===== config.mk =====
export PLATFORM = ihp-sg13g2
export DESIGN_NAME = riscv_fetch_unit
export DESIGN_NICKNAME = d
export VERILOG_FILES = /design/src/rtl/riscv_fetch_unit.sv
export SDC_FILE = /design/constraint.sdc
export NUM_CORES = 1
export LEC_CHECK = 0
export BUFFER_PORTS_ARGS = -buffer_cell sg13g2_buf_2
export CELL_PAD_IN_SITES_DETAIL_PLACEMENT = 1
export CELL_PAD_IN_SITES_GLOBAL_PLACEMENT = 1
export CORE_MARGIN = 22
export CORE_UTILIZATION = 35
export DETAILED_ROUTE_END_ITERATION = 8
export PLACE_DENSITY = 0.61
export SLEW_MARGIN = 10
export SYNTH_ARGS = -nofsm -noshare
export SYNTH_HDL_FRONTEND = slang
export SYNTH_SLANG_ARGS = --single-unit
export TNS_END_PERCENT = 20

===== constraint.sdc =====
create_clock -name clk -period 3.45 [get_ports clk]
set_input_delay 0.1725 -clock clk [delete_from_list [all_inputs] [get_ports clk]]
set_output_delay 0.1725 -clock clk [all_outputs]
set_load 0.01 [all_outputs]

===== src/rtl/riscv_fetch_unit.sv =====
// Decoupled instruction fetch: credit-limited word requests, in-order responses into a prefetch FIFO.
// Optional FETCH_ALIGN_CHECK_EN: a misaligned redirect presents a held fault NOP instead of fetching.
module riscv_fetch_unit #(
  parameter logic [31:0] RESET_PC   = 32'h0000_0000,
  parameter int unsigned FIFO_DEPTH = 4
) (
  input  logic        clk,
  input  logic        rst,
  output logic        mem_req_valid,
  input  logic        mem_req_ready,
  output logic [31:0] mem_req_addr,
  input  logic        mem_rsp_valid,
  input  logic [31:0] mem_rsp_data,
  input  logic        redirect_valid,
  input  logic [31:0] redirect_pc,
  output logic        instr_valid,
  input  logic        instr_ready,
  output logic [31:0] instr,
  output logic [31:0] instr_pc,
  output logic        instr_fault
);
  localparam int unsigned AW      = $clog2(FIFO_DEPTH);
  localparam int unsigned CW      = $clog2(FIFO_DEPTH + 1);
  localparam logic [CW:0] DEPTH_C = FIFO_DEPTH[CW:0];
  localparam logic [31:0] NOP     = 32'h0000_0013;

  logic [31:0]   fetch_pc_q, fetch_pc_d, rsp_pc_q, rsp_pc_d;
  logic [CW-1:0] outst_q, outst_d, drop_q, drop_d, count_q, count_d;
  logic [AW-1:0] rd_ptr_q, rd_ptr_d, wr_ptr_q, wr_ptr_d;
  logic [31:0]   fifo_pc_q   [FIFO_DEPTH];
  logic [31:0]   fifo_word_q [FIFO_DEPTH];
  logic          req_fire, push, pop, fifo_valid, fault_hold;
  logic [31:0]   redirect_tgt;

`ifdef FETCH_ALIGN_CHECK_EN
  logic        fault_hold_q, fault_hold_d;
  logic [31:0] fault_pc_q, fault_pc_d;

  assign fault_hold = fault_hold_q;

  always_comb begin
    fault_hold_d = fault_hold_q;
    fault_pc_d   = fault_pc_q;
    if (redirect_valid) begin
      fault_hold_d = |redirect_pc[1:0];
      fault_pc_d   = redirect_pc;
    end
  end

  always_ff @(posedge clk) begin
    if (rst) begin
      fault_hold_q <= 1'b0;
      fault_pc_q   <= '0;
    end else begin
      fault_hold_q <= fault_hold_d;
      fault_pc_q   <= fault_pc_d;
    end
  end
`else
  logic unused_pc_lsb;
  assign unused_pc_lsb = ^redirect_pc[1:0];
  assign fault_hold    = 1'b0;
`endif

  assign redirect_tgt  = {redirect_pc[31:2], 2'b00};
  assign fifo_valid    = (count_q != '0);
  assign mem_req_valid = !rst && !redirect_valid && !fault_hold &&
                         (({1'b0, count_q} + {1'b0, outst_q}) < DEPTH_C);
  assign mem_req_addr  = fetch_pc_q;
  assign req_fire      = mem_req_valid && mem_req_ready;
  assign push          = mem_rsp_valid && !redirect_valid && (drop_q == '0);
  assign pop           = fifo_valid && instr_ready && !redirect_valid;

  always_comb begin
    instr_valid = fifo_valid;
    instr       = fifo_valid ? fifo_word_q[rd_ptr_q] : '0;
    instr_pc    = fifo_valid ? fifo_pc_q[rd_ptr_q] : '0;
    instr_fault = 1'b0;
`ifdef FETCH_ALIGN_CHECK_EN
    if (fault_hold) begin
      instr_valid = 1'b1;
      instr       = NOP;
      instr_pc    = fault_pc_q;
      instr_fault = 1'b1;
    end
`endif
  end

  always_comb begin
    fetch_pc_d = fetch_pc_q;
    rsp_pc_d   = rsp_pc_q;
    outst_d    = outst_q + CW'(req_fire) - CW'(mem_rsp_valid);
    drop_d     = drop_q;
    count_d    = count_q;
    rd_ptr_d   = rd_ptr_q;
    wr_ptr_d   = wr_ptr_q;
    if (req_fire) fetch_pc_d = fetch_pc_q + 32'd4;
    if (redirect_valid) begin
      fetch_pc_d = redirect_tgt;
      rsp_pc_d   = redirect_tgt;
      // outst_q already includes responses marked for drop, so this discards every one still in flight.
      drop_d     = outst_q - CW'(mem_rsp_valid);
      count_d    = '0;
      rd_ptr_d   = '0;
      wr_ptr_d   = '0;
    end else begin
      if (mem_rsp_valid && (drop_q != '0)) drop_d = drop_q - CW'(1);
      if (push) begin
        rsp_pc_d = rsp_pc_q + 32'd4;
        wr_ptr_d = wr_ptr_q + AW'(1);
      end
      if (pop) rd_ptr_d = rd_ptr_q + AW'(1);
      count_d = count_q + CW'(push) - CW'(pop);
    end
  end

  always_ff @(posedge clk) begin
    if (rst) begin
      fetch_pc_q <= RESET_PC;
      rsp_pc_q   <= RESET_PC;
      outst_q    <= '0;
      drop_q     <= '0;
      count_q    <= '0;
      rd_ptr_q   <= '0;
      wr_ptr_q   <= '0;
    end else begin
      fetch_pc_q <= fetch_pc_d;
      rsp_pc_q   <= rsp_pc_d;
      outst_q    <= outst_d;
      drop_q     <= drop_d;
      count_q    <= count_d;
      rd_ptr_q   <= rd_ptr_d;
      wr_ptr_q   <= wr_ptr_d;
    end
  end

  always_ff @(posedge clk) begin
    if (push) begin
      fifo_pc_q[wr_ptr_q]   <= rsp_pc_q;
      fifo_word_q[wr_ptr_q] <= mem_rsp_data;
    end
  end

endmodule


==> results.yml, run 1 <==
placed_design:
  dpl_worst_slack_ps: 1360
  place_area_um2: 32590
  gp_congestion: 0.5183
  dpl.hpwl_um: 45510
  io_buffers: 161
setup_path:
  cp_slowest_cell: "or3_1"
  ff2ff_setup_slack_ps: 1520
  path_buf_inv: 6
  critPathKind: "reg -> out"
  startpoint_type: "flop"
  cp-startpoint: "count_q[2]"
  rr_worst_depth: 6
  worstPathCellList: "or3_1 -> buf_1 -> buf_1 -> buf_1 -> buf_1 -> buf_1 -> and2_1 -> buf_2"
  critical_path_arrival_ps: 1840
  crit_fanout: 8
  cpPeakStageDelay_ps: 280
  r2r_end: "rsp_pc_q[28]"
  end_kind: "primary output"
  timing.rr.start: "rsp_pc_q[7]"
  critPathTopFamily: "buffers and inverters"
  crit_cells: 8
  crit_top_cell: "buf_1"
  crit_end: "instr[20]"
  crit_required_ps: 3280
routing:
  wl_per_cell_um: 32.94
  wirelength_um: 59400
  wl_metal4_um: 616
  first_pass_iters: 4
  drcViolationCount: 0
  ant_nets: 0
  wl_metal3_um: 27680
  viasPerCell: 5.842
  wl_metal2_um: 31100
  num_vias: 10530
  drtIter0Drc: 430
clock_network:
  cts.repair.resized: 0
  cts_root_buffer: "buf_16"
  post-cts-setup-buffer-count: 0
  cts_buffer_depth: 3
  cts_tree: "built"
  h-tree-depth: 3
  ctsHoldBuffers: 0
  clk_latency_ps: 280
  clkTransAtPathRegs_ps: 30
  numCtsBuffers: 50
  clock_sinks: 323
synth:
  synth_simple_gate_area_share_pct: 10.25
  syn_area_per_cell_um2: 23.05
  ys_seq_area_share_pct: 53.96
  syn_area_um2: 29320
  ys_types: 35
  synth_comb_area_leader: "multiplexers"
  ys_seq_elements: 323
  syn_inst: 1272
  netlist.area_leader.share_pct: 53.96
  ys_top_cells_by_area: "dfrbpq_1 54%, mux2_1 16%, mux4_1 8.1%, and2_1 2.4%, a21oi_1 1.9%"
  synth_largest_area_cell: "dfrbpq_1"
  synth.area.mux_share_pct: 24.08
  synth_xor_area_share_pct: 2.129
  synth_compound_area_share_pct: 4.292
  ys_warn_count: 1
finish:
  drive_gt1_share_pct: 13.37
  utilization_pct: 42.43
  num_antenna_cells: 0
  final_cell_mix: "323 x dfrbpq_1, 323 x tiehi, 259 x mux2_1, 163 x buf_2, 116 x buf_1"
  fin_area_um2: 35220
  fillers: 5351
  finish.net_count: 1867
  area.growth.synth_to_final_pct: 20.11
global_route:
  grt-ovfl-total: 0
  track_usage_pct: 6.976
  grt_pass1_vias: 11980
  grt_pass1_wl_um: 89930
  grt_max_degree: 9
  grt_antenna_before_repair: 0
timing:
  skew_ps: 5.541
  drv_slew: 0
  finalSetupViolations: 0
  finalCritPeriodShare_pct: 58.31
  drv_fanout: 0
  finalSetupTns_ps: 0
  fmax_mhz: 497.1
  slew_headroom_pct: 70.64
  setup_slack_ps: 1438
  rsz0062_at_grt: "no"
  tightest_slew_ps: 736.3
  hold_violations: 0
  fin_crit_ps: 2012
power_and_ir_drop:
  p_total_mw: 10.27
  peakVddDrop_mv: 5.036
  p_leak_nw: 3060
  swShare_pct: 16.43
  clkPwrFrac_pct: 35.3
  seq_power_share_pct: 56.9
  comb_power_share_pct: 7.8
  power.switching_mw: 1.687
  p_per_area_nw_per_um2: 291.5
  cell_internal_pwr_mw: 8.578
die:
  start_util_pct: 35.32
  core-area_um2: 83010
  die_y_um: 333.4
  fp-row-count: 76
  die_w_um: 333.4
  die_area_um2: 111200
  tapCellCount: 0
  io_pins: 169
run_status:
  status: "finished clean"
job:
  cap_violations: 0
min_path:
  hp-class: "in -> reg"
-- state kept, by name (all words and copies together), names as in the netlist, named ones only --
signal,flops
count_q,3
drop_q,3
fifo_pc_q,120
fifo_word_q,128
mem_req_addr,30
outst_q,3
rd_ptr_q,2
rsp_pc_q,30
wr_ptr_q,2
-- through the flow --
stage	hold slack, ps	std cells
after floorplan	282.4	1598
after global placement	308.0	1745
after detailed placement	309.1	1745
after CTS	47.49	1803
after global routing	50.41	1803
final	86.54	1803
-- synth_stat cells --
cell      number
nor2b_1        6
nor2b_2        1
a21o_1         8
buf_4         33
tielo          1
nor3_1        23
nand2b_1       7
buf_2         33
nand3_1       32
or2_1          5
a21oi_1       61
nor2_1        19
tiehi          1
mux2_1       259
nor3_2         2
nor2_2         3
and2_1        76
xnor2_1       34
and3_1        10
nand2_1       47
a22oi_1       16
buf_1         56
o21ai_1       41
nand4_1       15
a221oi_1       4
buf_8         10
and4_1        14
inv_1         21
nor4_2        14
or3_1          4
mux4_1        62
dfrbpq_1     323
nand3b_1       4
xor2_1         9
nor4_1        18
-- power by group through the flow --
stage                     sequential [mW]  clock (mW)  combinational, mW
after floorplan                      5.80           0              0.632
after global placement               5.88           0              0.791
after detailed placement             5.89           0              0.804
after CTS                            5.85        3.68              0.811
after global routing                 5.88        3.81              0.885
final                                5.84        3.63              0.797
-- final cells by class --
class | count | area (µm²) | area share, %
clock buffers | 58 | 2631 | 7.470
tie cells | 328 | 2380 | 6.759
repair buffers | 279 | 2321 | 6.589
inverters | 21 | 114.3 | 0.3246
flip-flops and latches | 323 | 15820 | 44.93
multi-input cells | 794 | 11950 | 33.93
-- tightest hold or removal path, cell delays in order --
cell     delay (ps)
buf_2            70
nand2_1          40
a21oi_1          50
-- kinds of logic after synthesis --
family          count (synthesis)
compound gates                130
xor+xnor                       43
buf+inv                       153
flops                         323
mux                           321
other cells                     2
simple gates                  300
-- worst min-delay path by stage --
| stage | slack, ps | depth (start not counted) | start | end |
|---|---|---|---|---|
| floorplan | 280 | 2 | redirect_pc[16] | mem_req_addr[16] |
| global placement | 310 | 1 | fifo_pc_q[0][8] | fifo_pc_q[0][8] |
| finish | 90 | 3 | redirect_pc[7] | mem_req_addr[7] |
| CTS | 50 | 2 | redirect_pc[29] | rsp_pc_q[29] |
| global route | 50 | 2 | redirect_pc[29] | rsp_pc_q[29] |
| detailed placement | 310 | 1 | fifo_pc_q[0][10] | fifo_pc_q[0][10] |
-- metal layers --
| metal | track usage, % | part of all wire, % | vias up |
|---|---|---|---|
| Metal5 | 0 | 0 | - |
| Metal4 | 0.06499 | 1.0 | 0 |
| Metal3 | 11.67 | 47 | 75 |
| Metal2 | 16.66 | 52 | 4835 |
| Metal1 | - | - | 5624 |
No activity file was read; power rests on OpenSTA's default activity.
==> run 2: changes to the inputs <==
--- a/config.mk
+++ b/config.mk
@@ -11,7 +11,7 @@
 export CORE_MARGIN = 22
 export CORE_UTILIZATION = 35
 export DETAILED_ROUTE_END_ITERATION = 8
-export PLACE_DENSITY = 0.61
+export PLACE_DENSITY = 0.64
 export SLEW_MARGIN = 10
 export SYNTH_ARGS = -nofsm -noshare
 export SYNTH_HDL_FRONTEND = slang
==> constraint.sdc (replaced) <==
create_clock -name clk -period 1.6 [get_ports clk]
set_input_delay 0.08 -clock clk [delete_from_list [all_inputs] [get_ports clk]]
set_output_delay 0.08 -clock clk [all_outputs]
set_load 0.01 [all_outputs]
==> run 2 against run 1 <==
Effect of this change: global-route usage barely moved; die area unchanged; non-clock buffer count rose by 90; total power is 120% higher; via count up 2.4%; critical path depth fell by 3; setup slack got worse by 1300 ps; hold slack worse by 45 ps; clock power increased by 120%; flip-flop and latch count did not move; sequential power up 120%.
==> results.yml, run 2 (synthesis results as in run 1) <==
die:
  die_w_um: 333.4
  fp-row-count: 76
  core-area_um2: 83010
  tapCellCount: 0
  die_area_um2: 111200
  io_pins: 169
  die_y_um: 333.4
  start_util_pct: 35.32
setup_path:
  critical_path_arrival_ps: 1380
  end_kind: "primary output"
  critPathKind: "reg -> out"
  crit_fanout: 8
  crit_top_cell: "buf_2"
  cp_slowest_cell: "mux4_1"
  cpPeakStageDelay_ps: 310
  startpoint_type: "flop"
  worstPathCellList: "buf_2 -> buf_2 -> mux4_1 -> and2_1 -> buf_2"
  crit_required_ps: 1520
placed_design:
  gp_congestion: 0.5184
  dpl.hpwl_um: 45890
  io_buffers: 161
global_route:
  track_usage_pct: 7.025
  grt_pass1_vias: 12430
  grt-ovfl-total: 0
  grt_max_degree: 9
  grt_antenna_before_repair: 0
  grt_pass1_wl_um: 91350
timing:
  skew_ps: 5.741
  finalCritPeriodShare_pct: 91.06
  hold_violations: 0
  fmax_mhz: 686.4
  fin_crit_ps: 1457
  drv_slew: 0
  slew_headroom_pct: 86.08
  finalSetupTns_ps: 0
  finalSetupViolations: 0
  tightest_slew_ps: 349.1
  rsz0062_at_grt: "no"
  drv_fanout: 0
  hold_ws_ps: 41.82
finish:
  num_antenna_cells: 0
  largest_reg_flops: 128
  biggestRegsByFlops: "fifo_word_q: 128 flops, fifo_pc_q: 120 flops"
  max_flop_register: "fifo_word_q"
  layout.area.seq_um2: 15820
  multi_input_area_um2: 11950
  area.growth.synth_to_final_pct: 24.87
  finish.net_count: 1957
  drive_gt1_share_pct: 16.01
  utilization_pct: 44.11
  fillers: 5288
  final_cell_mix: "323 x dfrbpq_1, 323 x tiehi, 259 x mux2_1, 195 x buf_2, 105 x buf_1"
clock_network:
  clock_sinks: 323
  cts_root_buffer: "buf_16"
  cts_buffer_depth: 3
  post-cts-setup-buffer-count: 0
  clkTransAtPathRegs_ps: 30
  clk_latency_ps: 280
  h-tree-depth: 3
  numCtsBuffers: 50
  cts_tree: "built"
job:
  cap_violations: 0
routing:
  wl_metal4_um: 269
  drtIter0Drc: 379
  drcViolationCount: 0
  wirelength_um: 59560
  num_vias: 10790
  wl_per_cell_um: 31.46
  first_pass_iters: 4
  viasPerCell: 5.698
  ant_nets: 0
  wl_metal2_um: 31930
  wl_metal3_um: 27370
power_and_ir_drop:
  cell_internal_pwr_mw: 18.58
  clkPwrFrac_pct: 35.2
  p_total_mw: 22.25
  p_leak_nw: 2996
  power.switching_mw: 3.670
  swShare_pct: 16.49
  seq_power_share_pct: 56.5
  p_per_area_nw_per_um2: 607.7
  comb_power_share_pct: 8.3
  peakVddDrop_mv: 12.64
run_status:
  status: "finished clean"
min_path:
  hp-class: "in -> reg"
## run 2: changes by cell type in the layout (fill, tap and decap cells not counted), sizes merged
cell / change
dlygate4sd3: +40
buf: +50
## run 2: power groups by stage
stage          Clock [mW]  Combinational [mW]  Sequential [mW]
2_1_floorplan           0                1.36             12.5
3_3_place_gp            0                1.77             12.6
3_5_place_dp            0                1.80             12.7
4_1_cts              7.94                1.88             12.6
5_1_grt              8.23                2.05             12.6
6_report             7.83                1.85             12.6
## run 2: final cells by class
| cell class | instances | share of cell area, % |
|---|---|---|
| flip-flops and latches | 323 | 43.21 |
| multi-input cells | 794 | 32.64 |
| repair buffers | 369 | 10.14 |
| clock buffers | 58 | 7.185 |
| tie cells | 328 | 6.501 |
| inverters | 21 | 0.3122 |
## run 2: repair_timing
action,4_1_cts,5_1_grt
resized for setup,0,9
setup endpoints to repair,0,33
hold buffers,40,0
hold endpoints to repair,133,0
## run 2: final timing paths
check | to | cells past startpoint | from | slack [ps]
max | instr_pc[4] | 5 | flop | 140
min | rsp_pc_q[22] | 3 | redirect_pc[22] | 40
max reg2reg | rsp_pc_q[20] | 8 | rsp_pc_q[10] | 160
min reg2reg | fifo_word_q[1][27] | 1 | fifo_word_q[1][27] | 310
## run 2: metrics by stage
| step | worst slack [ps] | cell area, µm² | cells |
|---|---|---|---|
| 2_1_floorplan | 303.7 | 31690 | 1598 |
| 3_3_place_gp | 93.63 | 33310 | 1795 |
| 3_5_place_dp | 65.05 | 33310 | 1795 |
| 4_1_cts | 19.70 | 36590 | 1893 |
| 5_1_grt | 5.562 | 36620 | 1893 |
| 6_report | 143.0 | 36620 | 1893 |
## run 2: routing by layer
layer	GRT usage (%)	part of all wire (%)
Metal5	0	0
Metal2	16.76	54
Metal4	0	0.45
Metal3	11.81	46
## run 2: critical path: cells and delay by family (launching register included)
kind | cells | cell delay, ps
buffers and inverters | 3 | 490
flip-flops | 1 | 200
multiplexers | 1 | 310
AND/OR/NAND/NOR | 1 | 90
==> run 3: changes to the inputs <==
--- a/config.mk
+++ b/config.mk
@@ -10,6 +10,7 @@
 export CELL_PAD_IN_SITES_GLOBAL_PLACEMENT = 1
 export CORE_MARGIN = 22
 export CORE_UTILIZATION = 35
+export CTS_BUF_LIST = sg13g2_buf_8
 export DETAILED_ROUTE_END_ITERATION = 8
 export PLACE_DENSITY = 0.64
 export SLEW_MARGIN = 10
==> run 3 against run 2 <==
Effect of this change: flip-flop and latch count is the same; non-clock buffer count is 12 higher; hold slack lost 7.4 ps; first-iteration DRC count increased by 4.5%; clock skew increased by 11 ps; wire length about the same.
==> results.yml, run 3 (synthesis results as in run 1) <==
run_status:
  status: "finished clean"
finish:
  fillers: 5376
  num_antenna_cells: 0
  final_cell_mix: "323 x dfrbpq_1, 323 x tiehi, 259 x mux2_1, 192 x buf_2, 105 x buf_1"
  area.growth.synth_to_final_pct: 21.31
  utilization_pct: 42.85
  finalNonFillerCells: 1907
  drive_gt1_share_pct: 15.94
  max_flop_register: "fifo_word_q"
  largest_reg_flops: 128
  finish.net_count: 1969
  biggestRegsByFlops: "fifo_word_q: 128 flops, fifo_pc_q: 120 flops"
  fin_area_um2: 35570
die:
  die_w_um: 333.4
  io_pins: 169
  die_y_um: 333.4
  fp-row-count: 76
  start_util_pct: 35.32
  tapCellCount: 0
  core-area_um2: 83010
  die_area_um2: 111200
placed_design:
  dpl.hpwl_um: 45890
  place_area_um2: 33310
  dpl_worst_slack_ps: 65.05
  gp_congestion: 0.5184
  dpl.cell_count: 1795
  io_buffers: 161
global_route:
  grt_max_degree: 9
  grt_pass1_wl_um: 91610
  grt-ovfl-total: 0
  grt_antenna_before_repair: 0
  track_usage_pct: 7.037
  grt_pass1_vias: 12500
setup_path:
  crit_fanout: 8
  critical_path_arrival_ps: 1700
  startpoint_type: "input pin"
  worstPathCellList: "dlygate4sd3_1 -> buf_2 -> nor2b_2 -> nand2_2 -> nor4_2 -> buf_8 -> buf_8 -> buf_2 -> mux2_1"
  path_buf_inv: 5
  cpPeakStageDelay_ps: 360
  cp_slowest_cell: "dlygate4sd3_1"
  critPathKind: "in -> reg"
  end_kind: "flop"
  critPathTopFamily: "buffers and inverters"
  crit_required_ps: 1790
routing:
  drcViolationCount: 0
  first_pass_iters: 4
  num_vias: 10770
  ant_nets: 0
  wl_metal4_um: 280
  wl_metal3_um: 27200
  drtIter0Drc: 396
  wl_per_cell_um: 31.22
  wirelength_um: 59540
  wl_metal2_um: 32060
  viasPerCell: 5.647
clock_network:
  cts_tree: "built"
  cts_buffer_depth: 3
  clkTransAtPathRegs_ps: 30
  clk_latency_ps: 320
  h-tree-depth: 3
  clock_sinks: 323
  numCtsBuffers: 50
  cts_root_buffer: "buf_8"
  post-cts-setup-buffer-count: 0
timing:
  fin_crit_ps: 1519
  finalSetupViolations: 0
  skew_ps: 16.73
  tightest_slew_ps: 348.9
  finalCritPeriodShare_pct: 94.91
  hold_ws_ps: 34.37
  rsz0062_at_grt: "yes"
  setup_slack_ps: 81.41
  slew_headroom_pct: 86.09
  hold_violations: 0
  drv_slew: 0
  fmax_mhz: 658.5
  drv_fanout: 0
min_path:
  hp-class: "in -> reg"
job:
  cap_violations: 0
power_and_ir_drop:
  peakVddDrop_mv: 7.882
  p_per_area_nw_per_um2: 538.9
  seq_power_share_pct: 65.4
  cell_internal_pwr_mw: 15.93
  p_leak_nw: 3025
  swShare_pct: 16.85
  comb_power_share_pct: 9.8
  clkPwrFrac_pct: 24.8
  power.switching_mw: 3.231
==> run 3: changes by cell type in the layout (fill, tap and decap cells not counted) <==
cell | before | now
buf_4 | 17 | 19
buf_8 | 12 | 70
inv_2 | 0 | 2
buf_16 | 58 | 0
dlygate4sd3_1 | 40 | 52
inv_1 | 21 | 22
buf_2 | 195 | 192
==> run 3: final cells by class <==
type                    count  area, µm²  area share (%)
tie cells                 328       2380           6.692
flip-flops and latches    323      15820           44.48
inverters                  21      114.3          0.3213
clock inverters             3      19.96         0.05611
clock buffers              57       1344           3.780
repair buffers            381       3935           11.06
multi-input cells         794      11950           33.60
==> run 3: metrics by stage <==
step                      total power [mW]  TNS [ps]
after CTS                            19.31         0
final                                19.17         0
after global routing                 19.85    -6.515
after floorplan                      13.88         0
after detailed placement             14.47         0
after global placement               14.40         0
==> run 3: repair_timing <==
action	4_1_cts	5_1_grt
endpoints found under the hold margin	158	0
hold buffers	52	0
pin swaps	0	0
cloned	0	0
gates resized for setup	1	12
setup endpoints to repair	1	167
==> run 3: power groups by stage <==
stage / clock network, mW / logic, mW / registers [mW]
2_1_floorplan: 0 / 1.36 / 12.5
3_3_place_gp: 0 / 1.77 / 12.6
3_5_place_dp: 0 / 1.80 / 12.7
4_1_cts: 4.87 / 1.90 / 12.6
5_1_grt: 5.16 / 2.07 / 12.6
6_report: 4.75 / 1.87 / 12.5
==> run 3: tightest hold or removal path, cell delays in order <==
cell and delay [ps]:
buf_2 70, o21ai_1 80, a21oi_1 50
==> run 3: layer usage <==
layer   GRT usage, %  vias to the layer above  part of all wire, %
Metal1             -                     5841                    -
Metal2         16.72                     4884                   54
Metal3         11.87                       43                   46
Metal4       0.02294                        0                 0.47
Metal5             0                        -                    0
==> run 3: worst paths after layout <==
path,from,end,slack [ps],cells past startpoint
worst max-delay path,mem_rsp_valid,fifo_word_q[0][17],80,9
worst min-delay path,redirect_pc[18],rsp_pc_q[18],30,3
worst max register to register,rsp_pc_q[10],rsp_pc_q[20],150,8
worst min register to register,fifo_word_q[1][27],fifo_word_q[1][27],320,1
